### src/rtl/tdc_therm_decoder_if.sv
// Result channel of the TDC thermometer decoder: calibrated tap count plus
// flags, moved with a valid/ready handshake.
interface tdc_therm_decoder_if #(
  parameter int OUT_W = 6
);
  logic [OUT_W-1:0] code_o;
  logic             valid_o;
  logic             ready_i;
  logic             ovf_o;
  logic             zero_o;

  modport master (
    output code_o,
    output valid_o,
    output ovf_o,
    output zero_o,
    input  ready_i
  );

  modport slave (
    input  code_o,
    input  valid_o,
    input  ovf_o,
    input  zero_o,
    output ready_i
  );
endinterface

### src/rtl/tdc_therm_decoder.sv
// TDC delay-line back end: arm, synchronise start, settle, capture taps,
// bubble-correct and popcount into a tap count on a valid/ready channel.
module tdc_therm_decoder #(
  parameter int N_DELAY    = 32,
  parameter int OUT_W      = 6,
  parameter int SETTLE_CYC = 2
) (
  input  logic               clk,
  input  logic               rst_n,
  input  logic [N_DELAY-1:0] therm_i,
  input  logic               arm_i,
  input  logic               start_i,
  tdc_therm_decoder_if.master res,
  output logic               busy_o,
  output logic [7:0]         drop_cnt_o
);

  localparam int CNT_W = (SETTLE_CYC > 1) ? $clog2(SETTLE_CYC) : 1;

  typedef enum logic [2:0] {
    ST_IDLE,
    ST_ARMED,
    ST_SETTLE,
    ST_DECODE,
    ST_OUTPUT
  } state_t;

  state_t             state_reg;
  logic [CNT_W-1:0]   cnt_reg;
  logic [N_DELAY-1:0] cap_reg;
  logic [OUT_W-1:0]   code_reg;
  logic               valid_reg;
  logic               ovf_reg;
  logic               zero_reg;
  logic [7:0]         drop_reg;

  logic               s1_reg;
  logic               s2_reg;
  logic               s3_reg;
  logic               start_edge;

  logic [N_DELAY+1:0] ext_vec;
  logic [N_DELAY-1:0] corr_vec;
  logic [OUT_W-1:0]   pop_next;

  // The synchroniser runs in every state so a start seen before arming
  // has already been consumed by the time ARMED looks for an edge.
  always_ff @(posedge clk or negedge rst_n) begin
    if (!rst_n) begin
      s1_reg <= 1'b0;
      s2_reg <= 1'b0;
      s3_reg <= 1'b0;
    end else begin
      s1_reg <= start_i;
      s2_reg <= s1_reg;
      s3_reg <= s2_reg;
    end
  end

  assign start_edge = s2_reg & ~s3_reg;

  // Pad the captured taps with a virtual 1 below tap 0 and a virtual 0
  // above the last tap so the end taps get a full three-tap vote.
  assign ext_vec = {1'b0, cap_reg, 1'b1};

  generate
    for (genvar gi = 0; gi < N_DELAY; gi++) begin : g_bubble
      assign corr_vec[gi] = (ext_vec[gi] & ext_vec[gi+1]) |
                            (ext_vec[gi] & ext_vec[gi+2]) |
                            (ext_vec[gi+1] & ext_vec[gi+2]);
    end
  endgenerate

  always_comb begin
    pop_next = '0;
    for (int i = 0; i < N_DELAY; i++) begin
      pop_next = pop_next + OUT_W'(corr_vec[i]);
    end
  end

  always_ff @(posedge clk or negedge rst_n) begin
    if (!rst_n) begin
      state_reg <= ST_IDLE;
      cnt_reg   <= '0;
      cap_reg   <= '0;
      code_reg  <= '0;
      valid_reg <= 1'b0;
      ovf_reg   <= 1'b0;
      zero_reg  <= 1'b0;
    end else begin
      case (state_reg)
        ST_IDLE: begin
          if (arm_i) begin
            state_reg <= ST_ARMED;
          end
        end
        ST_ARMED: begin
          if (start_edge) begin
            cnt_reg   <= CNT_W'(SETTLE_CYC - 1);
            state_reg <= ST_SETTLE;
          end
        end
        ST_SETTLE: begin
          if (cnt_reg == '0) begin
            cap_reg   <= therm_i;
            state_reg <= ST_DECODE;
          end else begin
            cnt_reg <= cnt_reg - CNT_W'(1);
          end
        end
        ST_DECODE: begin
          code_reg  <= pop_next;
          ovf_reg   <= (pop_next == OUT_W'(N_DELAY));
          zero_reg  <= (pop_next == '0);
          valid_reg <= 1'b1;
          state_reg <= ST_OUTPUT;
        end
        ST_OUTPUT: begin
          // Result stays frozen until the consumer takes it.
          if (res.ready_i) begin
            valid_reg <= 1'b0;
            state_reg <= ST_IDLE;
          end
        end
        default: begin
          state_reg <= ST_IDLE;
        end
      endcase
    end
  end

  // Arm requests arriving while a measurement is in flight are counted,
  // saturating so a stuck arm line cannot wrap back to a small value.
  always_ff @(posedge clk or negedge rst_n) begin
    if (!rst_n) begin
      drop_reg <= 8'd0;
    end else if (arm_i && (state_reg != ST_IDLE) && (drop_reg != 8'hFF)) begin
      drop_reg <= drop_reg + 8'd1;
    end
  end

  assign res.code_o  = code_reg;
  assign res.valid_o = valid_reg;
  assign res.ovf_o   = ovf_reg;
  assign res.zero_o  = zero_reg;
  assign busy_o      = (state_reg != ST_IDLE);
  assign drop_cnt_o  = drop_reg;

endmodule

### src/flat_wrapper.sv
// flat-port wrapper written by rule: the top's interface ports become plain ports
module tdc_therm_decoder_flat 
#(
  parameter int N_DELAY    = 32,
  parameter int OUT_W      = 6,
  parameter int SETTLE_CYC = 2
)
  (clk, rst_n, therm_i, arm_i, start_i, busy_o, drop_cnt_o, res_code_o, res_valid_o, res_ovf_o, res_zero_o, res_ready_i);
  tdc_therm_decoder_if #(.OUT_W(OUT_W)) res_i ();
  input  logic clk;
  input  logic rst_n;
  input  logic [N_DELAY-1:0] therm_i;
  input  logic arm_i;
  input  logic start_i;
  output logic busy_o;
  output logic [7:0] drop_cnt_o;
  output wire logic [$bits(res_i.code_o)-1:0] res_code_o;
  output wire logic [$bits(res_i.valid_o)-1:0] res_valid_o;
  output wire logic [$bits(res_i.ovf_o)-1:0] res_ovf_o;
  output wire logic [$bits(res_i.zero_o)-1:0] res_zero_o;
  input wire logic [$bits(res_i.ready_i)-1:0] res_ready_i;
  assign res_code_o = res_i.code_o;
  assign res_valid_o = res_i.valid_o;
  assign res_ovf_o = res_i.ovf_o;
  assign res_zero_o = res_i.zero_o;
  assign res_i.ready_i = res_ready_i;
  tdc_therm_decoder #(.N_DELAY(N_DELAY), .OUT_W(OUT_W), .SETTLE_CYC(SETTLE_CYC)) u_core (.clk(clk), .rst_n(rst_n), .therm_i(therm_i), .arm_i(arm_i), .start_i(start_i), .res(res_i), .busy_o(busy_o), .drop_cnt_o(drop_cnt_o));
endmodule
### config.mk
export PLATFORM = asap7
export DESIGN_NAME = tdc_therm_decoder_flat
export DESIGN_NICKNAME = d
export VERILOG_FILES = /design/src/rtl/tdc_therm_decoder_if.sv /design/src/rtl/tdc_therm_decoder.sv /design/src/flat_wrapper.sv
export SDC_FILE = /design/constraint.sdc
export NUM_CORES = 1
export LEC_CHECK = 0
export ABC_CLOCK_PERIOD_IN_PS = 720
export BUFFER_PORTS_ARGS = -buffer_cell BUFx4_ASAP7_75t_R
export CAP_MARGIN = 5
export CORE_ASPECT_RATIO = 1.25
export CORE_UTILIZATION = 52
export CORNER = BC
export DETAILED_ROUTE_END_ITERATION = 12
export PLACE_DENSITY = 0.79
export SLEW_MARGIN = 20
export SYNTH_ARGS = -nofsm -noshare
export SYNTH_HDL_FRONTEND = slang
export SYNTH_SLANG_ARGS = --single-unit
### constraint.sdc
# times in ps, capacitances in fF
create_clock -name clk -period 720 [get_ports clk]
set_input_delay 144 -clock clk [delete_from_list [all_inputs] [get_ports clk]]
set_output_delay 144 -clock clk [all_outputs]
set_load 10 [all_outputs]
# == Yosys cells after proc, flatten, opt, wreduce, memory -nomap -nowiden ==
# Cells that the tools add are included.
# word_totals
out_inout_bits,18
rom_bits,0
ram_bits,0
n_memories,0
latch_bits,0
in_bits,37
regBits,56
wordCells,201
# op_classes
muxes,10
n_reduce_logical,11
div,0
n_eq_ne,10
shifts,0
n_mul,0
bitwise_logic,126
addsub,33
n_lt_le_gt_ge,0
# ops
op,count
6-bit by 1-bit adder with 6-bit output,30
1-bit bitwise AND,62
1-bit bitwise OR,62
3-bit one-hot mux with 5 select lines,1
3-bit 2-to-1 mux,4
8-bit by 1-bit adder with 8-bit output (second input constant),1
8-bit inequality test (second input constant),1
3-bit by 2-bit == test with 1-bit output (second input constant),2
6-bit == test (second input constant),1
6-bit logical NOT,1
2-bit inequality test (second input constant),3
2-bit AND reduction,3
1-bit one-hot mux with 2 select lines,2
4-bit AND reduction,1
2-bit nonzero test,2
3-bit by 1-bit == test with 1-bit output (second input constant),1
3-bit == test (second input constant),1
3-bit logical NOT,1
1-bit 2-to-1 mux,3
3-bit nonzero test,1
1-bit by 1-bit adder with 2-bit output,1
1-bit logical AND,2
2-bit by 1-bit inequality test with 1-bit output (second input constant),1
1-bit NOT,2
1-bit subtractor (second input constant),1

# == Longest topological paths before layout ==
# Gate-level depths: netlist of the first run.
# depth
depth_word,35
depth_mapped,23
mapped_depth_nobuf,23

# == Worst setup path after synthesis of the first run ==
# OpenSTA, ideal clock, no wires.
# synth_timing
path_kind,reg-to-reg
startpoint,register u_core.cap_reg[4]
endpoint,register u_core.zero_reg (netlist: u_core.res.zero_o)
required_ps,705.2
path_slack_ps,119.2
synth_period_minus_slack_ps,600.8
path_buffers,0
setup_time_ps,14.8
arrival_ps,586.0
stages_incl_launch_ff,23
cell_sequence,DFFASRHQNx1 -> AO21x1 -> OA21x2 -> FAx1 -> FAx1 -> INVx1 -> FAx1 -> INVx1 -> FAx1 -> INVx1 -> FAx1 -> INVx1 -> FAx1 -> INVx1 -> FAx1 -> INVx1 -> FAx1 -> XNOR2x2 -> XNOR2x2 -> AND2x2 -> AND4x1 -> AND4x2 -> AO21x1
# synth_via
elab_chain_cells,33
elab_cells_between_ends,40
classes_between,add/sub: 29; bitwise: 10; reduce/logical: 1
# synth_lines
item,line_no,text
"start, declared",tdc_therm_decoder.sv:30,logic [N_DELAY-1:0] cap_reg;
"start signal, assigned",tdc_therm_decoder.sv:105,cap_reg <= therm_i;
1-bit bitwise AND,tdc_therm_decoder.sv:69,(ext_vec[gi] & ext_vec[gi+2]) |
1-bit bitwise OR,tdc_therm_decoder.sv:68,assign corr_vec[gi] = (ext_vec[gi] & ext_vec[gi+1]) |
1-bit bitwise OR,tdc_therm_decoder.sv:69,
6-bit by 1-bit adder with 6-bit output (2 in series),tdc_therm_decoder.sv:77,pop_next = pop_next + OUT_W'(corr_vec[i]);
6-bit by 1-bit adder with 6-bit output * (27 in series),tdc_therm_decoder.sv:77,
6-bit logical NOT *,tdc_therm_decoder.sv:114,zero_reg <= (pop_next == '0);
"end signal, assigned",tdc_therm_decoder.sv:114,
"end, declared",tdc_therm_decoder.sv:34,logic zero_reg;
# Every way passes the cells marked *; elsewhere a longest branch is shown, timed or not.
# A chain may end at the register's enable or synchronous reset.

# == Worst setup path in the final report of the first run ==
# Ends and elaborated chain as after synthesis.

==> run summary, run 1 <==
status: complete, no violations
Syn-to-layout area delta: 20.33%
WL M3: 404 um
crit path max fanout: 6
RSZ-0062 raised after global routing: false
commonest non-fill, non-tap cell in the layout: INVx1
Worst Skew: 4.032 ps
max incr delay on CP: 77 ps
Final Max Slew Viols: 0
WP data arrival: 667 ps
IO buf count: 54
CP endpoint kind: register
final RePlAce weighted congestion: 0.5753
Max Cap Violations: 0
H-tree Lvls: 2
post-synth top area share: 42.60%
critical path's most frequent cell: FAx1
io pins: 55
vias: 3087
postcts setup bufs: 0
Synth Cell Area: 49.83 sq um
DRC Markers: 0
Starting Density: 53.07%
Worst-Skew Late Latency: 45 ps
critical path, cell by cell: AO21x1, OA21x2, FAx1, FAx1, INVx1, FAx1, INVx1, FAx1, INVx1, FAx1, INVx1, FAx1, INVx1, FAx1, INVx1, FAx1, XNOR2x2, XNOR2x2, AND2x2, AND4x1, AND4x2, AO21x1
row count: 40
WHS Endpoint: u_core.s2_reg
Hold Path Depth: 1
TritonRoute pass-1 iters: 3
post-synthesis async set-or-reset flop share: 100.0%
hpwl dp: 606 um
Root Buffer: BUFx4
post-layout min period: 633.3 ps
Avg Inst Size Synth: 0.1440 sq um
CTS Buf Count: 5
Finish-stage setup viols: 0
final wirelength: 758 um
GR Util All Layers: 7.292%
hold path start: u_core.s1_reg
critical path class: reg -> reg
worst-margin pin slew: 237.5 ps
Synth Instances: 346
r2r endpoint: u_core.res.zero_o
Hold Path Class: reg -> reg
commonest cells after routing, fill and taps aside: INVx1 (67), BUFx4 (59), DFFASRHQNx1 (56), TIEHIx1 (56), AO21x1 (37)
Reg-to-Reg Start: u_core.cap_reg[4]
Yosys reg bits: 56
Via density: 5.825
FF-to-FF path depth: 22
diodes inserted: 0
Resize count post-CTS: 0
Die Y: 12.95 um
M4 WL: 44 um
fmax: 1579 MHz
WL M2: 267 um
fin crit share: 87.96%
Congestion Overflow GR: 0
vias in the first global route: 3054
cts hold-fix bufs: 0
relative slew slack: 25.77%
largest cells by area after synthesis: DFFASRHQNx1 (43%), FAx1 (9.0%), MAJx2 (8.7%), AO21x1 (6.5%), NOR2x1 (6.0%)
clock-pin slew on the worst setup and hold paths: 24 ps
top flip-flop cell by instance count after synthesis: DFFASRHQNx1
WL/cell: 1.430 um
startpoint types: register
largest net degree at the start of global routing: 65
Sum Neg Setup Slack: 0 ps
Largest register FFs: 32
biggest area consumer among synthesized cells: DFFASRHQNx1
Die ar.: 139.2 sq um
Cell variety after synth: 30
R2R Setup Slk: 87 ps
CTS tree: built
clock buffer depth: 2
final antenna-violating net count: 0
1st-iter DRT viols: 61
Core Area: 93.90 sq um
global-route wire length before repair: 1328 um
share of cells above drive strength 1: 30.22%
Slowest cell on crit path: FAx1
fin nets: 508
sequential area share after synthesis: 42.60%
count of final hold-check violations: 0
Worst EP required: 753 ps
Die W: 10.76 um
synth warn: 1
clk sink count: 56
-- synth_stat cells (3+ instances only) --
library cell / n
AND3x1: 6
AND4x1: 3
NOR2x1: 34
BUFx2: 12
INVx1: 67
MAJx2: 33
XOR2x2: 4
OR3x1: 5
FAx1: 22
AO21x1: 37
XNOR2x2: 12
OA211x2: 3
OA21x2: 9
NAND2x1: 9
AND2x2: 8
OAI21x1: 6
DFFASRHQNx1: 56
AOI21x1: 5
-- through the flow --
stage | hold WS, ps | cell area [sq um] | setup WS, ps | std cells | util, %
after floorplan | 30.83 | 52.24 | 119.2 | 401 | -
final | 31.27 | 59.97 | 86.72 | 530 | 63.87
after global routing | 32.61 | 59.97 | 58.71 | 530 | 63.87
after CTS | 31.84 | 59.97 | 82.22 | 530 | 63.87
after detailed placement | 31.68 | 59.08 | 86.16 | 522 | 62.92
after global placement | 31.14 | 59.08 | 102.9 | 522 | 62.92
-- layer usage --
metal	up-vias	share of wire [%]	GRT usage, %
M7	-	0	0
M6	0	0	0
M5	0	5.5	3.020
M4	39	5.8	1.988
M3	122	53	15.02
M2	1729	35	15.88
M1	1197	-	-
-- worst max-delay path: cells and delay by family, from the launching register on --
kind | cells | cell delay, ps
and+or+nand+nor | 3 | 64
DFF | 1 | 59
buffers and inverters | 6 | 87
AOI/OAI and AO/OA | 3 | 57
adders and majority gates | 8 | 302
xor gates and xnor gates | 2 | 51
-- cells by family after synthesis --
kind of cell	synth area share, %
buffers and inverters	7.929
AND/OR/NAND/NOR	13.34
AO/OA/AOI/OAI	12.84
flip-flops	42.60
adder cells (fa/ha/maj)	17.70
XOR/XNOR	5.500
other	0.08777
-- cell type report --
type,count,area (sq um)
Fill cell,510,33.93
Tap cell,80,2.333
Tie cell,56,2.449
Multi-Input combinational cell,209,24.63
Sequential cell,56,21.23
Inverter,67,2.931
Clock buffer,7,0.8165
Clock inverter,1,0.07290
Timing Repair Buffer,54,5.511
-- worst max-delay path by stage --
stage	start	to
final	u_core.cap_reg[4]	u_core.res.zero_o
after global routing	u_core.cap_reg[4]	u_core.res.zero_o
after CTS	u_core.cap_reg[4]	u_core.res.zero_o
after detailed placement	u_core.cap_reg[5]	u_core.res.zero_o
after global placement	u_core.cap_reg[4]	u_core.res.zero_o
after floorplan	u_core.cap_reg[4]	u_core.res.zero_o
Power of run 1 is not shown: default switching activity piles up to over one toggle a cycle in this logic, so the estimate is an artifact.
==> run 2, diff against run 1 <==
PLACE_DENSITY = 0.84   (was 0.79)
RECOVER_POWER = 50   (was not set)
==> run 2 against run 1 <==
- design area is 0.63% higher
- hold slack better by 1.4 ps
- clock skew is 0.94 ps lower
- via count is 1.4% higher
- setup slack better by 1.7 ps
- critical endpoint unchanged
- core utilization is 0.40 points higher
==> run summary, run 2 (synthesis gave the netlist of run 1 again) <==
DRC Markers: 0 (unchanged)
cell area after layout: 60.35 sq um (+0.63%)
WL M3: 389 um (-3.7%)
Sum Neg Setup Slack: 0 ps (unchanged)
Root Buffer: BUFx4
commonest cells after routing, fill and taps aside: INVx1 (67), BUFx4 (58), DFFASRHQNx1 (56), TIEHIx1 (56), AO21x1 (37)
WHS Endpoint: u_core.s2_reg
Worst EP required: 752 ps (about the same)
Inst Count DP: 522 (unchanged)
H-tree Lvls: 2 (unchanged)
Finish-stage setup viols: 0 (unchanged)
M4 WL: 51 um (+16%)
Hold Path Class: reg -> reg
WL/cell: 1.423 um (-0.51%)
CTS tree: built
vias in the first global route: 3098 (+1.4%)
row count: 40 (unchanged)
count of final hold-check violations: 0 (unchanged)
startpoint types: register
RSZ-0062 raised after global routing: false
hold path start: u_core.s1_reg
cts hold-fix bufs: 0 (unchanged)
Syn-to-layout area delta: 21.10%
Worst Skew: 3.092 ps (-0.9395 ps)
DP Area: 59.08 sq um (unchanged)
IO buf count: 54 (unchanged)
CP endpoint kind: register
critical path class: reg -> reg
TritonRoute pass-1 iters: 3 (unchanged)
Die ar.: 139.2 sq um (unchanged)
Hold Path Depth: 1 (unchanged)
WL M2: 260 um (-2.6%)
Worst-Skew Late Latency: 45 ps (about the same)
postcts setup bufs: 0 (unchanged)
Resize count post-CTS: 0 (unchanged)
share of cells above drive strength 1: 30.53% (+0.31 points)
final antenna-violating net count: 0 (unchanged)
Congestion Overflow GR: 0 (unchanged)
final RePlAce weighted congestion: 0.5806 (+0.92%)
io pins: 55 (unchanged)
Max Cap Violations: 0 (unchanged)
Max Used Layer: M5
CTS Buf Count: 5 (unchanged)
Core Area: 93.90 sq um (unchanged)
diodes inserted: 0 (unchanged)
Reg-to-Reg Start: u_core.cap_reg[4]
status: complete, no violations
FF-to-FF path depth: 22 (unchanged)
largest net degree at the start of global routing: 65 (unchanged)
fin nets: 510 (+0.39%)
clk sink count: 56 (unchanged)
clock buffer depth: 2 (unchanged)
relative slew slack: 40.05% (+14 points)
Die Y: 12.95 um (unchanged)
GR Util All Layers: 7.159% (-0.13 points)
clock-pin slew on the worst setup and hold paths: 23 ps (about the same)
post-layout min period: 631.6 ps (-1.690 ps)
r2r endpoint: u_core.res.zero_o
fin util: 64.27% (+0.40 points)
Final Non-Filler Cells: 532 (+0.38%)
global-route wire length before repair: 1309 um (-1.4%)
commonest non-fill, non-tap cell in the layout: INVx1
Starting Density: 53.07% (unchanged)
Die W: 10.76 um (unchanged)
R2R Setup Slk: 88 ps (+2 ps)
crit path max fanout: 6 (unchanged)
Largest register FFs: 32 (unchanged)
hpwl dp: 608.6 um (+0.43%)
WP data arrival: 664 ps (-3 ps)
fmax: 1583 MHz (+0.27%)
worst-margin pin slew: 191.8 ps (-45.68 ps)
1st-iter DRT viols: 68 (+11%)
final wirelength: 757 um (-0.13%)
fin crit share: 87.72% (-0.23 points)
Via density: 5.885 (+1.0%)
Final Max Slew Viols: 0 (unchanged)
vias: 3131 (+1.4%)
-- run 2: worst max-delay path: stages, from the launching register on --
cell and delay [ps]:
DFFASRHQNx1 59, AO21x1 28, OA21x2 17, FAx1 48
FAx1 76, INVx1 15, FAx1 31, INVx1 15
FAx1 32, INVx1 16, FAx1 31, INVx1 15
FAx1 35, INVx1 13, FAx1 21, INVx1 13
FAx1 26, XNOR2x2 31, XNOR2x2 20, AND2x2 16
AND4x1 22, AND4x2 25, AO21x1 12
-- run 2: how the worst max path moves through the flow --
stage,startpoint,to,slack [ps]
after floorplan,u_core.cap_reg[4],u_core.res.zero_o,119
after global placement,u_core.cap_reg[4],u_core.res.zero_o,105
after detailed placement,u_core.cap_reg[4],u_core.res.zero_o,89
after CTS,u_core.cap_reg[5],u_core.res.zero_o,85
after global routing,u_core.cap_reg[4],u_core.res.zero_o,62
final,u_core.cap_reg[4],u_core.res.zero_o,88
-- run 2: layout make-up --
cell class,count,area (sq um)
flip-flops and latches,56,21.23
fillers,471,33.55
inverters,67,2.931
clock inverters,2,0.1604
repair buffers,56,5.876
clock buffers,6,0.7436
multi-input cells,209,24.63
well taps,80,2.333
tie cells,56,2.449
-- run 2: layer usage --
metal  vias up  track usage, %
M7           -               0
M6           0               0
M5           0           3.926
M4          43           1.750
M3         142           14.22
M2        1745           15.53
M1        1201               -
-- run 2: stage by stage --
stage | hold slack [ps] | setup slack, ps
global route | 32.55 | 62.37
detailed placement | 31.82 | 88.85
global placement | 31.27 | 104.5
floorplan | 30.83 | 119.2
CTS | 32.01 | 84.53
finish | 32.70 | 88.41
Power of run 2 is left out for the same reason.
==> run 3, diff against run 2 <==
CTS_BUF_LIST = BUFx4_ASAP7_75t_R   (was not set)
==> run 3 against run 2 <==
- register-to-register slack about the same
- die area unchanged
- critical path depth unchanged
- core utilization down 0.19 points
==> run summary, run 3 (synthesis gave the netlist of run 1 again) <==
M4 WL: 49 um (-3.9%)
Max Used Layer: M5
Multi-input gate area: 24.63 sq um (unchanged)
vias in the first global route: 3099 (+0.032%)
relative slew slack: 40.81% (+0.76 points)
Syn-to-layout area delta: 20.74%
Worst Skew: 3.160 ps (+0.06782 ps)
clock-pin slew on the worst setup and hold paths: 23 ps (about the same)
critical path class: reg -> reg
1st-iter DRT viols: 54 (-21%)
Finish-stage setup viols: 0 (unchanged)
postcts setup bufs: 0 (unchanged)
largest net degree at the start of global routing: 65 (unchanged)
commonest cells after routing, fill and taps aside: INVx1 (67), BUFx4 (58), DFFASRHQNx1 (56), TIEHIx1 (56), AO21x1 (37)
count of final hold-check violations: 0 (unchanged)
DRC Markers: 0 (unchanged)
share of cells above drive strength 1: 30.53% (unchanged)
Core Area: 93.90 sq um (unchanged)
Largest register FFs: 32 (unchanged)
Root Buffer: BUFx4
FF/Latch Area: 21.23 sq um (unchanged)
Die Y: 12.95 um (unchanged)
critical path, cell by cell: AO21x1, OA21x2, FAx1, FAx1, INVx1, FAx1, INVx1, FAx1, INVx1, FAx1, INVx1, FAx1, INVx1, FAx1, INVx1, FAx1, XNOR2x2, XNOR2x2, AND2x2, AND4x1, AND4x2, AO21x1
final antenna-violating net count: 0 (unchanged)
TritonRoute pass-1 iters: 3 (unchanged)
Max Cap Violations: 0 (unchanged)
WL/cell: 1.421 um (-0.13%)
Worst EP required: 753 ps (about the same)
Die ar.: 139.2 sq um (unchanged)
WL M2: 261 um (+0.38%)
global-route wire length before repair: 1310 um (about the same)
GR Util All Layers: 7.164% (about the same)
Slowest cell on crit path: FAx1
Resize count post-CTS: 0 (unchanged)
CTS tree: built
FILL cells: 473 (+0.42%)
max incr delay on CP: 76 ps (about the same)
H-tree Lvls: 2 (unchanged)
crit path max fanout: 6 (unchanged)
commonest non-fill, non-tap cell in the layout: INVx1
WP data arrival: 664 ps (about the same)
worst-margin pin slew: 189.4 ps (-2.442 ps)
clock buffer depth: 2 (unchanged)
Sum Neg Setup Slack: 0 ps (unchanged)
post-layout min period: 631.2 ps (-0.3585 ps)
Hold Path Class: reg -> reg
CP endpoint kind: register
hpwl dp: 608.6 um (unchanged)
Die W: 10.76 um (unchanged)
clk sink count: 56 (unchanged)
Worst-Skew Late Latency: 45 ps (about the same)
Final Max Slew Viols: 0 (unchanged)
Congestion Overflow GR: 0 (unchanged)
io pins: 55 (unchanged)
diodes inserted: 0 (unchanged)
CP Buf/Inv Count: 6 (unchanged)
final wirelength: 756 um (-0.13%)
critical path's most frequent cell: FAx1
fin crit share: 87.67% (about the same)
cts hold-fix bufs: 0 (unchanged)
CTS Buf Count: 5 (unchanged)
startpoint types: register
fmax: 1584 MHz (about the same)
fin nets: 510 (unchanged)
status: complete, no violations
Starting Density: 53.07% (unchanged)
critical path's top delay family: adder cells
Via density: 5.874 (-0.19%)
row count: 40 (unchanged)
final RePlAce weighted congestion: 0.5806 (unchanged)
IO buf count: 54 (unchanged)
RSZ-0062 raised after global routing: false
WL M3: 389 um (unchanged)
vias: 3125 (-0.19%)
[run 3: cell types whose count changed in the layout (fill, tap and decap cells not counted)]
cell and change:
BUFx12 -1, INVx2 +1
[run 3: final timing paths]
path	end	slack (ps)	depth (start not counted)	start
worst min register to register	u_core.s2_reg	33	1	u_core.s1_reg
min in group asynchronous	u_core.drop_cnt_o[3]	127	1	rst_n
worst max register to register	u_core.res.zero_o	89	22	u_core.cap_reg[4]
max in group asynchronous	u_core.state_reg[2]	548	1	rst_n
worst min-delay path	u_core.s2_reg	33	1	u_core.s1_reg
worst max-delay path	u_core.res.zero_o	89	22	u_core.cap_reg[4]
[run 3: area by class of cell]
type / instances / share of cell area [%]
clock buffers: 5 / 0.8481
clock inverters: 3 / 0.3635
inverters: 67 / 4.870
multi-input cells: 209 / 40.93
flip-flops and latches: 56 / 35.28
well taps: 80 / 3.877
tie cells: 56 / 4.071
repair buffers: 56 / 9.765
[run 3: routing by layer]
metal  global-route usage [%]  up-vias
M7                          0        -
M6                          0        0
M5                      3.926        0
M4                      1.750       43
M3                      14.24      141
M2                      15.53     1740
M1                          -     1201
[run 3: metrics by stage]
stage          util (%)  instance area, sq um  std cells  hold WS [ps]  worst slack, ps
2_1_floorplan         -                 52.24        401         30.83            119.2
3_3_place_gp      62.92                 59.08        522         31.27            104.5
3_5_place_dp      62.92                 59.08        522         31.82            88.85
4_1_cts           63.70                 59.81        530         32.01            84.62
5_1_grt           64.08                 60.17        532         32.55            62.47
6_report          64.08                 60.17        532         32.69            88.77
Power of run 3 is left out for the same reason.
